### config.mk
export PLATFORM = ihp-sg13g2
export DESIGN_NAME = des_key_schedule
export DESIGN_NICKNAME = d
export VERILOG_FILES = /design/src/rtl/des_key_schedule.sv
export SDC_FILE = /design/constraint.sdc
export NUM_CORES = 1
export LEC_CHECK = 0
export BUFFER_PORTS_ARGS = -buffer_cell sg13g2_buf_2
export CORE_MARGIN = 22
export CORE_UTILIZATION = 50
export CTS_CLUSTER_DIAMETER = 100
export DETAILED_ROUTE_END_ITERATION = 10
export PLACE_DENSITY = 0.82
export SYNTH_ARGS = -nofsm -noshare
export SYNTH_HDL_FRONTEND = slang
export SYNTH_SLANG_ARGS = --single-unit
export TNS_END_PERCENT = 1
### constraint.sdc
create_clock -name clk -period 1.5 [get_ports clk]
set_clock_uncertainty 0.1 [all_clocks]
set_input_delay 0.15 -clock clk [delete_from_list [all_inputs] [get_ports clk]]
set_output_delay 0.15 -clock clk [all_outputs]
set_load 0.005 [all_outputs]
### src/rtl/des_key_schedule.sv
// Iterative DES / 3-key TDES round-key generator streaming one 48-bit subkey per handshake.
// Optional key-byte odd-parity screening is enabled by defining DES_KEY_PARITY_CHECK_EN.
module des_key_schedule #(
  parameter int NUM_KEYS = 1
) (
  input  logic                    clk,
  input  logic                    rst,
  input  logic [64*NUM_KEYS-1:0]  key_in,
  input  logic                    decrypt,
  input  logic                    key_valid,
  output logic                    key_ready,
  output logic [47:0]             subkey,
  output logic                    subkey_valid,
  input  logic                    subkey_ready,
  output logic [3:0]              round_idx,
  output logic [1:0]              stage_idx,
  output logic                    last
`ifdef DES_KEY_PARITY_CHECK_EN
  ,
  output logic                    parity_err
`endif
);

  generate
    if ((NUM_KEYS != 1) && (NUM_KEYS != 3)) begin : g_bad_num_keys
      $error("des_key_schedule: NUM_KEYS must be 1 or 3");
    end
  endgenerate

  typedef enum logic [0:0] {IDLE = 1'b0, RUN = 1'b1} state_t;

  localparam logic [1:0] LAST_STAGE = 2'(NUM_KEYS - 1);

  // Source bit numbers (DES numbering, bit 1 = MSB), first entry is output bit 1.
  localparam logic [56*7-1:0] PC1_TAB = {
    7'd57, 7'd49, 7'd41, 7'd33, 7'd25, 7'd17, 7'd9,
    7'd1,  7'd58, 7'd50, 7'd42, 7'd34, 7'd26, 7'd18,
    7'd10, 7'd2,  7'd59, 7'd51, 7'd43, 7'd35, 7'd27,
    7'd19, 7'd11, 7'd3,  7'd60, 7'd52, 7'd44, 7'd36,
    7'd63, 7'd55, 7'd47, 7'd39, 7'd31, 7'd23, 7'd15,
    7'd7,  7'd62, 7'd54, 7'd46, 7'd38, 7'd30, 7'd22,
    7'd14, 7'd6,  7'd61, 7'd53, 7'd45, 7'd37, 7'd29,
    7'd21, 7'd13, 7'd5,  7'd28, 7'd20, 7'd12, 7'd4
  };

  localparam logic [48*7-1:0] PC2_TAB = {
    7'd14, 7'd17, 7'd11, 7'd24, 7'd1,  7'd5,
    7'd3,  7'd28, 7'd15, 7'd6,  7'd21, 7'd10,
    7'd23, 7'd19, 7'd12, 7'd4,  7'd26, 7'd8,
    7'd16, 7'd7,  7'd27, 7'd20, 7'd13, 7'd2,
    7'd41, 7'd52, 7'd31, 7'd37, 7'd47, 7'd55,
    7'd30, 7'd40, 7'd51, 7'd45, 7'd33, 7'd48,
    7'd44, 7'd49, 7'd39, 7'd56, 7'd34, 7'd53,
    7'd46, 7'd42, 7'd50, 7'd36, 7'd29, 7'd32
  };

  function automatic logic [55:0] pc1(input logic [63:0] k);
    logic [56*7-1:0] tab;
    logic [6:0]      src;
    logic [5:0]      idx;
    pc1 = 56'd0;
    tab = PC1_TAB;
    for (int j = 0; j < 32'sd56; j++) begin
      src = tab[56*7-1 -: 7];
      idx = 6'(7'd64 - src);
      pc1 = {pc1[54:0], k[idx]};
      tab = tab << 7'd7;
    end
  endfunction

  function automatic logic [47:0] pc2(input logic [55:0] cd);
    logic [48*7-1:0] tab;
    logic [6:0]      src;
    logic [5:0]      idx;
    pc2 = 48'd0;
    tab = PC2_TAB;
    for (int j = 0; j < 32'sd48; j++) begin
      src = tab[48*7-1 -: 7];
      idx = 6'(7'd56 - src);
      pc2 = {pc2[46:0], cd[idx]};
      tab = tab << 7'd7;
    end
  endfunction

  function automatic logic [27:0] rot28(input logic [27:0] h, input logic left, input logic two);
    case ({left, two})
      2'b10:   rot28 = {h[26:0], h[27]};
      2'b11:   rot28 = {h[25:0], h[27:26]};
      2'b00:   rot28 = {h[0], h[27:1]};
      2'b01:   rot28 = {h[1:0], h[27:2]};
      default: rot28 = h;
    endcase
  endfunction

  function automatic logic [55:0] rot_cd(input logic [55:0] cd, input logic left, input logic two);
    rot_cd = {rot28(cd[55:28], left, two), rot28(cd[27:0], left, two)};
  endfunction

  // Shift schedule S[n], n = 1..16: single shift only at 1, 2, 9 and 16.
  function automatic logic shift_two(input logic [4:0] n);
    case (n)
      5'd1, 5'd2, 5'd9, 5'd16: shift_two = 1'b0;
      default:                 shift_two = 1'b1;
    endcase
  endfunction

  function automatic logic [63:0] key_of(input logic [64*NUM_KEYS-1:0] keys, input logic [1:0] k);
    key_of = 64'd0;
    for (int i = 0; i < NUM_KEYS; i++) begin
      if (k == 2'(i + 32'sd1)) key_of = keys[64*(NUM_KEYS-1-i) +: 64];
    end
  endfunction

  // Decrypt jobs walk the keys from the last one down; the middle TDES stage flips direction.
  function automatic logic [55:0] load_cd(input logic [64*NUM_KEYS-1:0] keys,
                                          input logic job_dec, input logic [1:0] stage);
    logic [1:0]  kidx;
    logic        sdec;
    logic [55:0] base_cd;
    kidx    = job_dec ? (2'(NUM_KEYS) - stage) : (stage + 2'd1);
    sdec    = job_dec ^ (stage == 2'd1);
    base_cd = pc1(key_of(keys, kidx));
    load_cd = sdec ? base_cd : rot_cd(base_cd, 1'b1, 1'b0);
  endfunction

`ifdef DES_KEY_PARITY_CHECK_EN
  function automatic logic keys_parity_ok(input logic [64*NUM_KEYS-1:0] keys);
    keys_parity_ok = 1'b1;
    for (int b = 0; b < 8*NUM_KEYS; b++) begin
      keys_parity_ok = keys_parity_ok & (^keys[8*b +: 8]);
    end
  endfunction
`endif

  state_t                  state_r, state_s;
  logic [55:0]             cd_r, cd_s;
  logic [64*NUM_KEYS-1:0]  key_r, key_s;
  logic                    dec_r, dec_s;
  logic [3:0]              round_r, round_s;
  logic [1:0]              stage_r, stage_s;
  logic                    valid_r, valid_s;
  logic [47:0]             subkey_r, subkey_s;
  logic                    last_r, last_s;
  logic                    stage_dec_s;
  logic [4:0]              shift_n_s;
  logic                    key_ok_s;

`ifdef DES_KEY_PARITY_CHECK_EN
  assign key_ok_s = keys_parity_ok(key_in);
`else
  assign key_ok_s = 1'b1;
`endif

  // Next-state, round-key schedule and output computation.
  always_comb begin
    state_s     = state_r;
    cd_s        = cd_r;
    key_s       = key_r;
    dec_s       = dec_r;
    round_s     = round_r;
    stage_s     = stage_r;
    valid_s     = valid_r;
    stage_dec_s = dec_r ^ (stage_r == 2'd1);
    shift_n_s   = stage_dec_s ? (5'd16 - {1'b0, round_r}) : ({1'b0, round_r} + 5'd2);
    case (state_r)
      IDLE: begin
        valid_s = 1'b0;
        if (key_valid && key_ok_s) begin
          state_s = RUN;
          key_s   = key_in;
          dec_s   = decrypt;
          cd_s    = load_cd(key_in, decrypt, 2'd0);
          round_s = 4'd0;
          stage_s = 2'd0;
          valid_s = 1'b1;
        end else begin
          state_s = IDLE;
        end
      end
      RUN: begin
        if (subkey_ready) begin
          if (round_r != 4'd15) begin
            round_s = round_r + 4'd1;
            cd_s    = rot_cd(cd_r, !stage_dec_s, shift_two(shift_n_s));
          end else if (stage_r != LAST_STAGE) begin
            round_s = 4'd0;
            stage_s = stage_r + 2'd1;
            cd_s    = load_cd(key_r, dec_r, stage_r + 2'd1);
          end else begin
            state_s = IDLE;
            valid_s = 1'b0;
            round_s = 4'd0;
            stage_s = 2'd0;
          end
        end else begin
          state_s = RUN;
        end
      end
      default: begin
        state_s = IDLE;
        valid_s = 1'b0;
      end
    endcase
    subkey_s = valid_s ? pc2(cd_s) : 48'd0;
    last_s   = valid_s && (round_s == 4'd15) && (stage_s == LAST_STAGE);
  end

  // State and datapath registers.
  always_ff @(posedge clk) begin
    if (rst) begin
      state_r  <= IDLE;
      cd_r     <= 56'd0;
      key_r    <= '0;
      dec_r    <= 1'b0;
      round_r  <= 4'd0;
      stage_r  <= 2'd0;
      valid_r  <= 1'b0;
      subkey_r <= 48'd0;
      last_r   <= 1'b0;
    end else begin
      state_r  <= state_s;
      cd_r     <= cd_s;
      key_r    <= key_s;
      dec_r    <= dec_s;
      round_r  <= round_s;
      stage_r  <= stage_s;
      valid_r  <= valid_s;
      subkey_r <= subkey_s;
      last_r   <= last_s;
    end
  end

`ifdef DES_KEY_PARITY_CHECK_EN
  logic perr_s, perr_r;

  // A rejected key raises the error flag for the cycle after the attempt.
  always_comb begin
    perr_s = (state_r == IDLE) && key_valid && !key_ok_s;
  end

  // Parity error flag register.
  always_ff @(posedge clk) begin
    if (rst) begin
      perr_r <= 1'b0;
    end else begin
      perr_r <= perr_s;
    end
  end

  assign parity_err = perr_r;
`endif

  assign key_ready    = (state_r == IDLE) && !rst;
  assign subkey       = subkey_r;
  assign subkey_valid = valid_r;
  assign round_idx    = round_r;
  assign stage_idx    = stage_r;
  assign last         = last_r;

endmodule

==> Word-level counts from Yosys, hierarchy flattened <==
Cells that the tools add are included.
{ "classes": {"n_bitwise": 4, "n_reduce_logical": 12, "muxes": 34, "add_sub_neg": 6, "n_eq_ne": 15} }
{ "op_table": {"columns": ["cell", "n"], "rows": [
  ["56-bit two-way mux", 6],
  ["28-bit one-hot mux with 4 select lines", 2],
  ["56-bit one-hot mux with 2 select lines", 1],
  ["64-bit two-way mux", 1],
  ["4-bit two-way mux", 3],
  ["1-bit two-way mux", 11],
  ["2-bit two-way mux", 5],
  ["2-bit by 1-bit == test with 1-bit output, second input constant", 4],
  ["4-bit one-hot mux with 2 select lines", 1],
  ["4-bit by 2-bit adder with 5-bit output, second input constant", 1],
  ["5-bit by 1-bit == test with 1-bit output, second input constant", 1],
  ["5-bit by 2-bit == test with 1-bit output, second input constant", 1],
  ["5-bit by 4-bit == test with 1-bit output, second input constant", 1],
  ["5-bit == test, second input constant", 1],
  ["5-bit two-way mux", 1],
  ["5-bit by 4-bit subtractor with 5-bit output, first input constant", 1],
  ["2-bit by 1-bit adder with 2-bit output, second input constant", 2],
  ["4-bit by 1-bit adder with 4-bit output, second input constant", 1],
  ["2-bit == test, second input constant", 2],
  ["4-bit == test, second input constant", 1],
  ["2-bit zero test", 2],
  ["2-bit inequality test, second input constant", 2],
  ["4-bit inequality test, second input constant", 1],
  ["1-bit one-hot mux with 2 select lines", 2],
  ["12 further kinds", 17]
]} }
{ "totals": {"inputBits": 69, "output_inout_bits": 57, "wordCells": 81, "ff_bits": 178} }

==> Depth between registers and ports, before layout <==
Gate-level depths: netlist (run 1).
{ "depth": {"word_depth": 14, "depth_mapped": 11} }

==> Worst setup path before layout (run 1) <==
Ideal clock, no wire load.
{ "synth_timing": {"path_kind": "flip-flop to flip-flop", "startpoint": "reg round_r[0], in the netlist round_idx[0]", "endpoint": "reg cd_r[51]", "path_slack_ns": 0.069, "path_stages_with_launch": 11, "period_less_slack_ns": 1.431, "arrival_time_ns": 1.206, "path_cell_list": "dfrbpq_1 > buf_8 > buf_16 > or2_1 > buf_4 > mux2_2 > buf_8 > a221oi_1 > a21o_1 > and4_1 > nor3_1"} }
{ "synth_between": {"elab_chain_len": 13, "elab_cells_between_ends": 21} }
{ "synth_lines": {"columns": ["item", "line", "text"], "rows": [
  ["from (decl)", "139", "logic [3:0] round_r, round_s;"],
  ["from (signal assigned)", "225", "round_r <= round_s;"],
  ["5-bit by 4-bit subtractor with 5-bit output or 4-bit by 2-bit adder with 5-bit output (tied branches)", "164", "shift_n_s = stage_dec_s ? (5'd16 - {1'b0, round_r}) : ({1'b0, round_r} + 5'd2);"],
  ["5-bit two-way mux", "164", null],
  ["5-bit by 1-bit == test with 1-bit output, or another cell as far along", "101", "case (n)"],
  ["4-bit OR reduction", "101", null],
  ["1-bit two-way mux", "101", null],
  ["1-bit two-way mux", "182", "if (round_r != 4'd15) begin"],
  ["1-bit two-way mux", "181", "if (subkey_ready) begin"],
  ["1-bit two-way mux", "165", "case (state_r)"],
  ["2-bit by 1-bit == test with 1-bit output, or another cell as far along", "86", "case ({left, two})"],
  ["28-bit one-hot mux with 4 select lines", "86", null],
  ["56-bit two-way mux *", "182", null],
  ["56-bit two-way mux *", "181", null],
  ["56-bit one-hot mux with 2 select lines *", "165", null],
  ["to (signal assigned)", "222", "cd_r <= cd_s;"],
  ["to (decl)", "136", "logic [55:0] cd_r, cd_s;"]
]} }
Mark *: on every way between the ends. The rest lies on a longest branch, timed or not. The select of a mux whose other input is x is not followed.
A chain may end at the register's enable or synchronous reset.

==> Final worst setup path (run 1) <==
{ "layout_timing": {"startpoint": "reg round_r[3], in the netlist round_idx[3]", "endpoint": "reg subkey_r[16], in the netlist subkey[16]"} }
{ "layout_between": {"elab_chain_len": 13, "elab_cells_between_ends": 26} }
{ "layout_lines": {"columns": ["item", "line", "text"], "rows": [
  ["5-bit by 4-bit subtractor with 5-bit output or 4-bit by 2-bit adder with 5-bit output (tied branches)", "164", null],
  ["5-bit two-way mux", "164", null],
  ["5-bit by 1-bit == test with 1-bit output, or another cell as far along", "101", null],
  ["4-bit OR reduction", "101", null],
  ["1-bit two-way mux", "101", null],
  ["1-bit two-way mux", "182", null],
  ["1-bit two-way mux", "181", null],
  ["1-bit two-way mux", "165", null],
  ["2-bit by 1-bit == test with 1-bit output, or another cell as far along", "86", null],
  ["28-bit one-hot mux with 4 select lines", "86", null],
  ["56-bit two-way mux", "182", null],
  ["56-bit two-way mux", "181", null],
  ["56-bit one-hot mux with 2 select lines", "165", null],
  ["to (signal assigned)", "228", "subkey_r <= subkey_s;"],
  ["to (decl)", "142", "logic [47:0] subkey_r, subkey_s;"]
]} }
Parallel ways exist; a longest one is shown, timed or not. The select of a mux whose other input is x is not followed.

==> flow_metrics.tcl, run 1 <==
set metrics [dict create \
    status "finished with violations" \
    violations "fanout limit, setup timing" \
    power_frac_seq 0.480 \
    initial_core_util 0.505 \
    finalSetupViolCount 104 \
    clkPwrFrac 0.339 \
    final_nets 2580 \
    gp_congestion 0.662 \
    dp_slack_ns -0.373 \
    yosysMostFrequentCell "nand2_1" \
    ys_types 40 \
    worstPathRequired_ns 1.66 \
    grt_max_degree 17 \
    synth_area_mm2 0.0253 \
    avgSynthCellArea_um2 13.6 \
    crit_buf_inv 3 \
    ys_ff_latch 170 \
    syn-instance-count 1866 \
    boundaryPins 126 \
    drt_first_pass_iters 5 \
    crit_slowest_cell "a221oi_1" \
    critPathTopFamily "compound AO/OA/AOI/OAI gates" \
    worstPathCellList "buf_8 > or2_1 > mux2_2 > buf_2 > a221oi_1 > a21oi_1 > o21ai_1 > buf_2 > nor2_1" \
    n_tap_cell 0 \
    synth_simple_gate_area_frac 0.229 \
    muxShareOfSynthArea 0.0581 \
    path_class "reg -> reg" \
    numClockSinks 170 \
    die_area_mm2 0.0724 \
    synth_area_leader_cell "dfrbpq_1" \
    drtAntennaViolNets 0 \
    use_metal2 0.352 \
    top_usage_layer "Metal2" \
    fmax_mhz 581 \
    metal3_usage 0.232 \
    root_buffer "buf_8" \
    cts_buffers 49 \
    yosysTopAreaCellShare 0.329 \
    grt_antenna_before_repair 0 \
    cp_max_fo 7 \
    yosysWarnings 1 \
    synth-xor-area-share 0.00344 \
    internal-power_w 0.0108 \
    grt_usage 0.156 \
    cp.arrival_ns 1.88 \
    diodes 0 \
    drc_errors 0 \
    die_h_um 269 \
    core_area_mm2 0.0501 \
    path_depth 9 \
    viasPerCell 7.21 \
    p_total_w 0.0143 \
    n_fill_cell 2390 \
    ys.flop_type "dfrbpq_1" \
    powerDensity_mw_per_mm2 437 \
    drive_gt1_frac 0.187 \
    grt_first_pass_wirelength_mm 128 \
    yosys-top-cells-area "dfrbpq_1 (33%), a21oi_1 (8.1%), o21ai_1 (7.6%), nand2_1 (6.9%), a221oi_1 (6.3%)" \
    rsz0062_at_grt "yes" \
    leakagePower_nw 1350 \
    grt_overflow 0 \
    hold_slack_ns 0.121 \
    cp-start-kind "flip-flop" \
    setup_slack_ns -0.221 \
    syn2layout_area_growth_pct 29.0 \
    crit_top_cell "buf_2" \
    path_clk_slew_ns 0.03 \
    worstSetupEndpointType "flip-flop" \
    switchingPower_w 0.00350 \
    hold_viol 0 \
    wl_per_cell_um 35.0 \
    post-route-util 0.652 \
    die_w_um 269 \
    placedCellCount 2376 \
    io_buffers 117 \
    grt_pass1_vias 16972 \
    htree_levels 5 \
    clockBufferDepth 3 \
    pwr-share-comb 0.181 \
    fin_crit_sh 1.15 \
    finalMaxSlewViolations 0 \
    yosys-top-cells-count "nand2_1 (241), a21oi_1 (225), o21ai_1 (213), dfrbpq_1 (170), a221oi_1 (110)" \
    clk_latency_ns 0.39 \
    hold_path_class "in -> reg" \
    synth-compound-area-share 0.253 \
    grtUsagemetal4 0.0553 \
    seq_area_frac_synth 0.329 \
    synth_comb_area_leader "compound AO/OA/AOI/OAI gates" \
    num_rows 59 \
    vias 18167 \
    drv_fanout 1 \
    swShare 0.245 \
    fin_cells 2519 \
    hold_depth 5 \
    max_cap_violations 0 \
    reg2reg_depth 9 \
    slowest_delay_ns 0.26 \
    peakVddDrop_uv 13000 \
    tightest_slew_ns 0.365 \
    dpl.hpwl_mm 66.4 \
    wl_mm 88.3 \
    drt_iter0_markers 2128 \
    slew_headroom 0.854 \
    cts_tree "built" \
    min_period_ns 1.72 \
]
## final timing paths
path | to | from | slack [ns]
hold / removal | cd_r[35]$_SDFF_PP0_ | subkey_ready | 0.12
hold reg to reg | key_r[19]$_SDFFE_PP0P_ | key_r[19]$_SDFFE_PP0P_ | 0.21
setup reg to reg | subkey[16]$_SDFF_PP0_ | round_idx[3]$_SDFF_PP0_ | -0.22
setup / recovery | subkey[16]$_SDFF_PP0_ | round_idx[3]$_SDFF_PP0_ | -0.22
## worst min-delay path: stages
cell and delay [ns]:
buf_2 0.07, buf_8 0.09, a21o_1 0.11, o21ai_1 0.09, nor3_2 0.05
## through the flow
| step | cell area [um2] | setup TNS [ns] |
|---|---|---|
| after detailed placement | 29300 | -20.55 |
| after floorplan | 26600 | 0 |
| after global placement | 29200 | -7.71 |
| final | 32700 | -10.55 |
| after global routing | 32700 | -15.87 |
| after CTS | 32300 | -4.65 |
## state kept, by name, indices dropped and copies added, names as in the netlist
| name | count |
|---|---|
| subkey | 48 |
| cd_r | 56 |
| dec_r | 1 |
| round_idx | 4 |
| stage_idx | 2 |
| state_r | 1 |
| subkey_valid | 1 |
| key_r | 56 |
| last | 1 |
## cell families (layout without fill, tap and decap cells)
kind of cell           after synthesis  count (layout)
AND/OR/NAND/NOR                    682             682
AO/OA/AOI/OAI                      619             619
buffers and inverters              307             791
flip-flops                         170             170
multiplexers                        81              81
XOR/XNOR                             6               6
other                                1             170
## metal layers
layer   wire (um)  vias to the layer above
Metal3      35200                     2078
Metal4      16900                      272
Metal5       2330                        -
Metal2      33900                     7971
Metal1          -                     7846
## final cells by class
type                       count  area [um2]  area share
sequential                   170        8340       0.255
clock inverter                10        54.4     0.00167
tie                          170        1230      0.0378
clock buffer                  49        1500      0.0461
inverter                      46         261     0.00800
multi-input combinational   1388       14100       0.431
timing repair buffer         686        7180       0.220
## cell usage in the layout, fill, tap and decap left out, types with 49 or more instances in the layout
master	n
inv_1	52
tiehi	170
buf_1	290
dfrbpq_1	164
buf_8	93
nor3_1	49
buf_2	248
a221oi_1	110
mux2_1	80
nand2b_1	60
nand2_1	236
o21ai_1	213
nor2_1	97
a21oi_1	207
nand3_1	87
dlygate4sd3_1	57
## timing repair
| item | in CTS | in global routing |
|---|---|---|
| setup buffers | 25 | 2 |
| setup endpoints to repair | 108 | 118 |
| hold buffers | 57 | 0 |
| resized for setup | 80 | 59 |
| pin swaps | 45 | 39 |
| gates cloned | 0 | 0 |
| hold endpoints to repair | 61 | 0 |
## power by group through the flow
stage               clock, W  combinational [W]  sequential [W]
floorplan                  0            0.00148         0.00664
global placement           0            0.00217         0.00686
detailed placement         0            0.00222         0.00687
CTS                  0.00483            0.00240         0.00682
global route         0.00508            0.00273         0.00685
finish               0.00485            0.00258         0.00685
(Power assumes the default switching activity.)
==> inputs of run 2 (changes only) <==
--- a/config.mk
+++ b/config.mk
@@ -8,6 +8,7 @@
 export BUFFER_PORTS_ARGS = -buffer_cell sg13g2_buf_2
 export CORE_MARGIN = 22
 export CORE_UTILIZATION = 50
+export CTS_BUF_LIST = sg13g2_buf_16
 export CTS_CLUSTER_DIAMETER = 100
 export DETAILED_ROUTE_END_ITERATION = 10
 export PLACE_DENSITY = 0.82
==> flow_metrics.tcl, run 2 (same netlist as run 1, synthesis figures left out) <==
set metrics [dict create \
    status "finished with violations" \
    violations "fanout limit, setup timing" \
    max_cap_violations 0 \
    finalMaxSlewViolations 0 \
    hold_path_class "reg -> reg" \
    fin_crit_sh 1.12 \
    grt_antenna_before_repair 0 \
    wl_mm 90.5 \
    io_buffers 117 \
    drv_fanout 1 \
    diodes 0 \
    htree_levels 5 \
    fin_area_mm2 0.0334 \
    dpl.hpwl_mm 66.4 \
    rsz0062_at_grt "yes" \
    die_area_mm2 0.0724 \
    most-common-layout-cells "buf_1 (278), buf_2 (244), nand2_1 (234)" \
    worstPathRequired_ns 1.57 \
    hold_viol 0 \
    core_area_mm2 0.0501 \
    grt_max_degree 17 \
    clk_latency_ns 0.30 \
    die_w_um 269 \
    fmax_mhz 594 \
    n_fill_cell 2320 \
    grt_first_pass_wirelength_mm 130 \
    grt_usage 0.158 \
    grt_overflow 0 \
    num_rows 59 \
    n_tap_cell 0 \
    final_common_cell "buf_1" \
    viasPerCell 7.36 \
    grt_pass1_vias 17081 \
    p_total_w 0.0161 \
    finalSetupViolCount 101 \
    vias 18485 \
    tightest_slew_ns 0.333 \
    gp_congestion 0.662 \
    peakVddDrop_uv 9890 \
    final_nets 2571 \
    path_clk_slew_ns 0.02 \
    wl_per_cell_um 36.1 \
    numClockSinks 170 \
    initial_core_util 0.505 \
    drt_iter0_markers 2672 \
    drt_first_pass_iters 6 \
    path_class "reg -> reg" \
    powerDensity_mw_per_mm2 484 \
    leakagePower_nw 1330 \
    cp_max_fo 4 \
    clockBufferDepth 3 \
    drtAntennaViolNets 0 \
    cts_buffers 49 \
    die_h_um 269 \
    worstSetupEndpointType "flip-flop" \
    boundaryPins 126 \
    dpl_cell_area_mm2 0.0293 \
    setup_slack_ns -0.184 \
    cts_tree "built" \
    syn2layout_area_growth_pct 31.7 \
    drive_gt1_frac 0.191 \
    cp-start-kind "flip-flop" \
    slew_headroom 0.867 \
    cp.arrival_ns 1.75 \
    drc_errors 0 \
    root_buffer "buf_16" \
    hold_slack_ns 0.213 \
    min_period_ns 1.68 \
]
==> run 2: report_power, final <==
| group | internal [W] | total (W) | switching (W) |
|---|---|---|---|
| Clock | 0.00475 | 0.00668 | 0.00192 |
| Sequential | 0.00655 | 0.00686 | 0.000310 |
| Combinational | 0.00105 | 0.00260 | 0.00155 |
| Total | 0.0123 | 0.0161 | 0.00379 |
==> run 2: stage by stage <==
stage | util | worst slack [ns] | setup TNS [ns] | std cells
detailed placement | 0.584 | -0.373 | -20.55 | 2376
global route | 0.666 | -0.254 | -14.23 | 2510
floorplan | - | 0.0687 | 0 | 2035
finish | 0.666 | -0.184 | -8.46 | 2510
CTS | 0.660 | -0.131 | -5.03 | 2509
global placement | 0.584 | -0.200 | -7.71 | 2373
==> run 2: path summary, 6_finish.rpt <==
path	start	endpoint	slack, ns	cells past startpoint
setup / recovery	round_idx[0]$_SDFF_PP0_	cd_r[22]$_SDFF_PP0_	-0.18	9
hold / removal	key_r[19]$_SDFFE_PP0P_	key_r[19]$_SDFFE_PP0P_	0.21	2
setup reg to reg	round_idx[0]$_SDFF_PP0_	cd_r[22]$_SDFF_PP0_	-0.18	9
hold reg to reg	key_r[19]$_SDFFE_PP0P_	key_r[19]$_SDFFE_PP0P_	0.21	2
==> run 2: worst max-delay path, stage by stage (launching register included) <==
cell	delay (ns)
dfrbpq_2	0.20
buf_2	0.08
buf_2	0.08
nor2_2	0.12
o21ai_1	0.10
a221oi_1	0.22
a221oi_1	0.16
a221oi_1	0.28
buf_2	0.14
and2_1	0.08
==> run 2: what timing repair did <==
action,CTS,global route
hold buffers,56,1
gates resized for setup,99,59
pin swaps,70,30
setup endpoints to repair,108,130
setup buffers,20,0
hold endpoints to repair,56,1
==> run 2: area by class of cell <==
type | count | area (um2) | area share
Tie cell | 170 | 1230 | 0.0370
Multi-Input combinational cell | 1388 | 14100 | 0.422
Sequential cell | 170 | 8340 | 0.250
Clock buffer | 49 | 2220 | 0.0666
Clock inverter | 10 | 54.4 | 0.00163
Timing Repair Buffer | 677 | 7170 | 0.215
Inverter | 46 | 261 | 0.00783
==> run 2: metal layers <==
| layer | track usage | wire length, um |
|---|---|---|
| Metal5 | 0.00622 | 2590 |
| Metal4 | 0.0568 | 18100 |
| Metal3 | 0.231 | 35600 |
| Metal2 | 0.358 | 34200 |
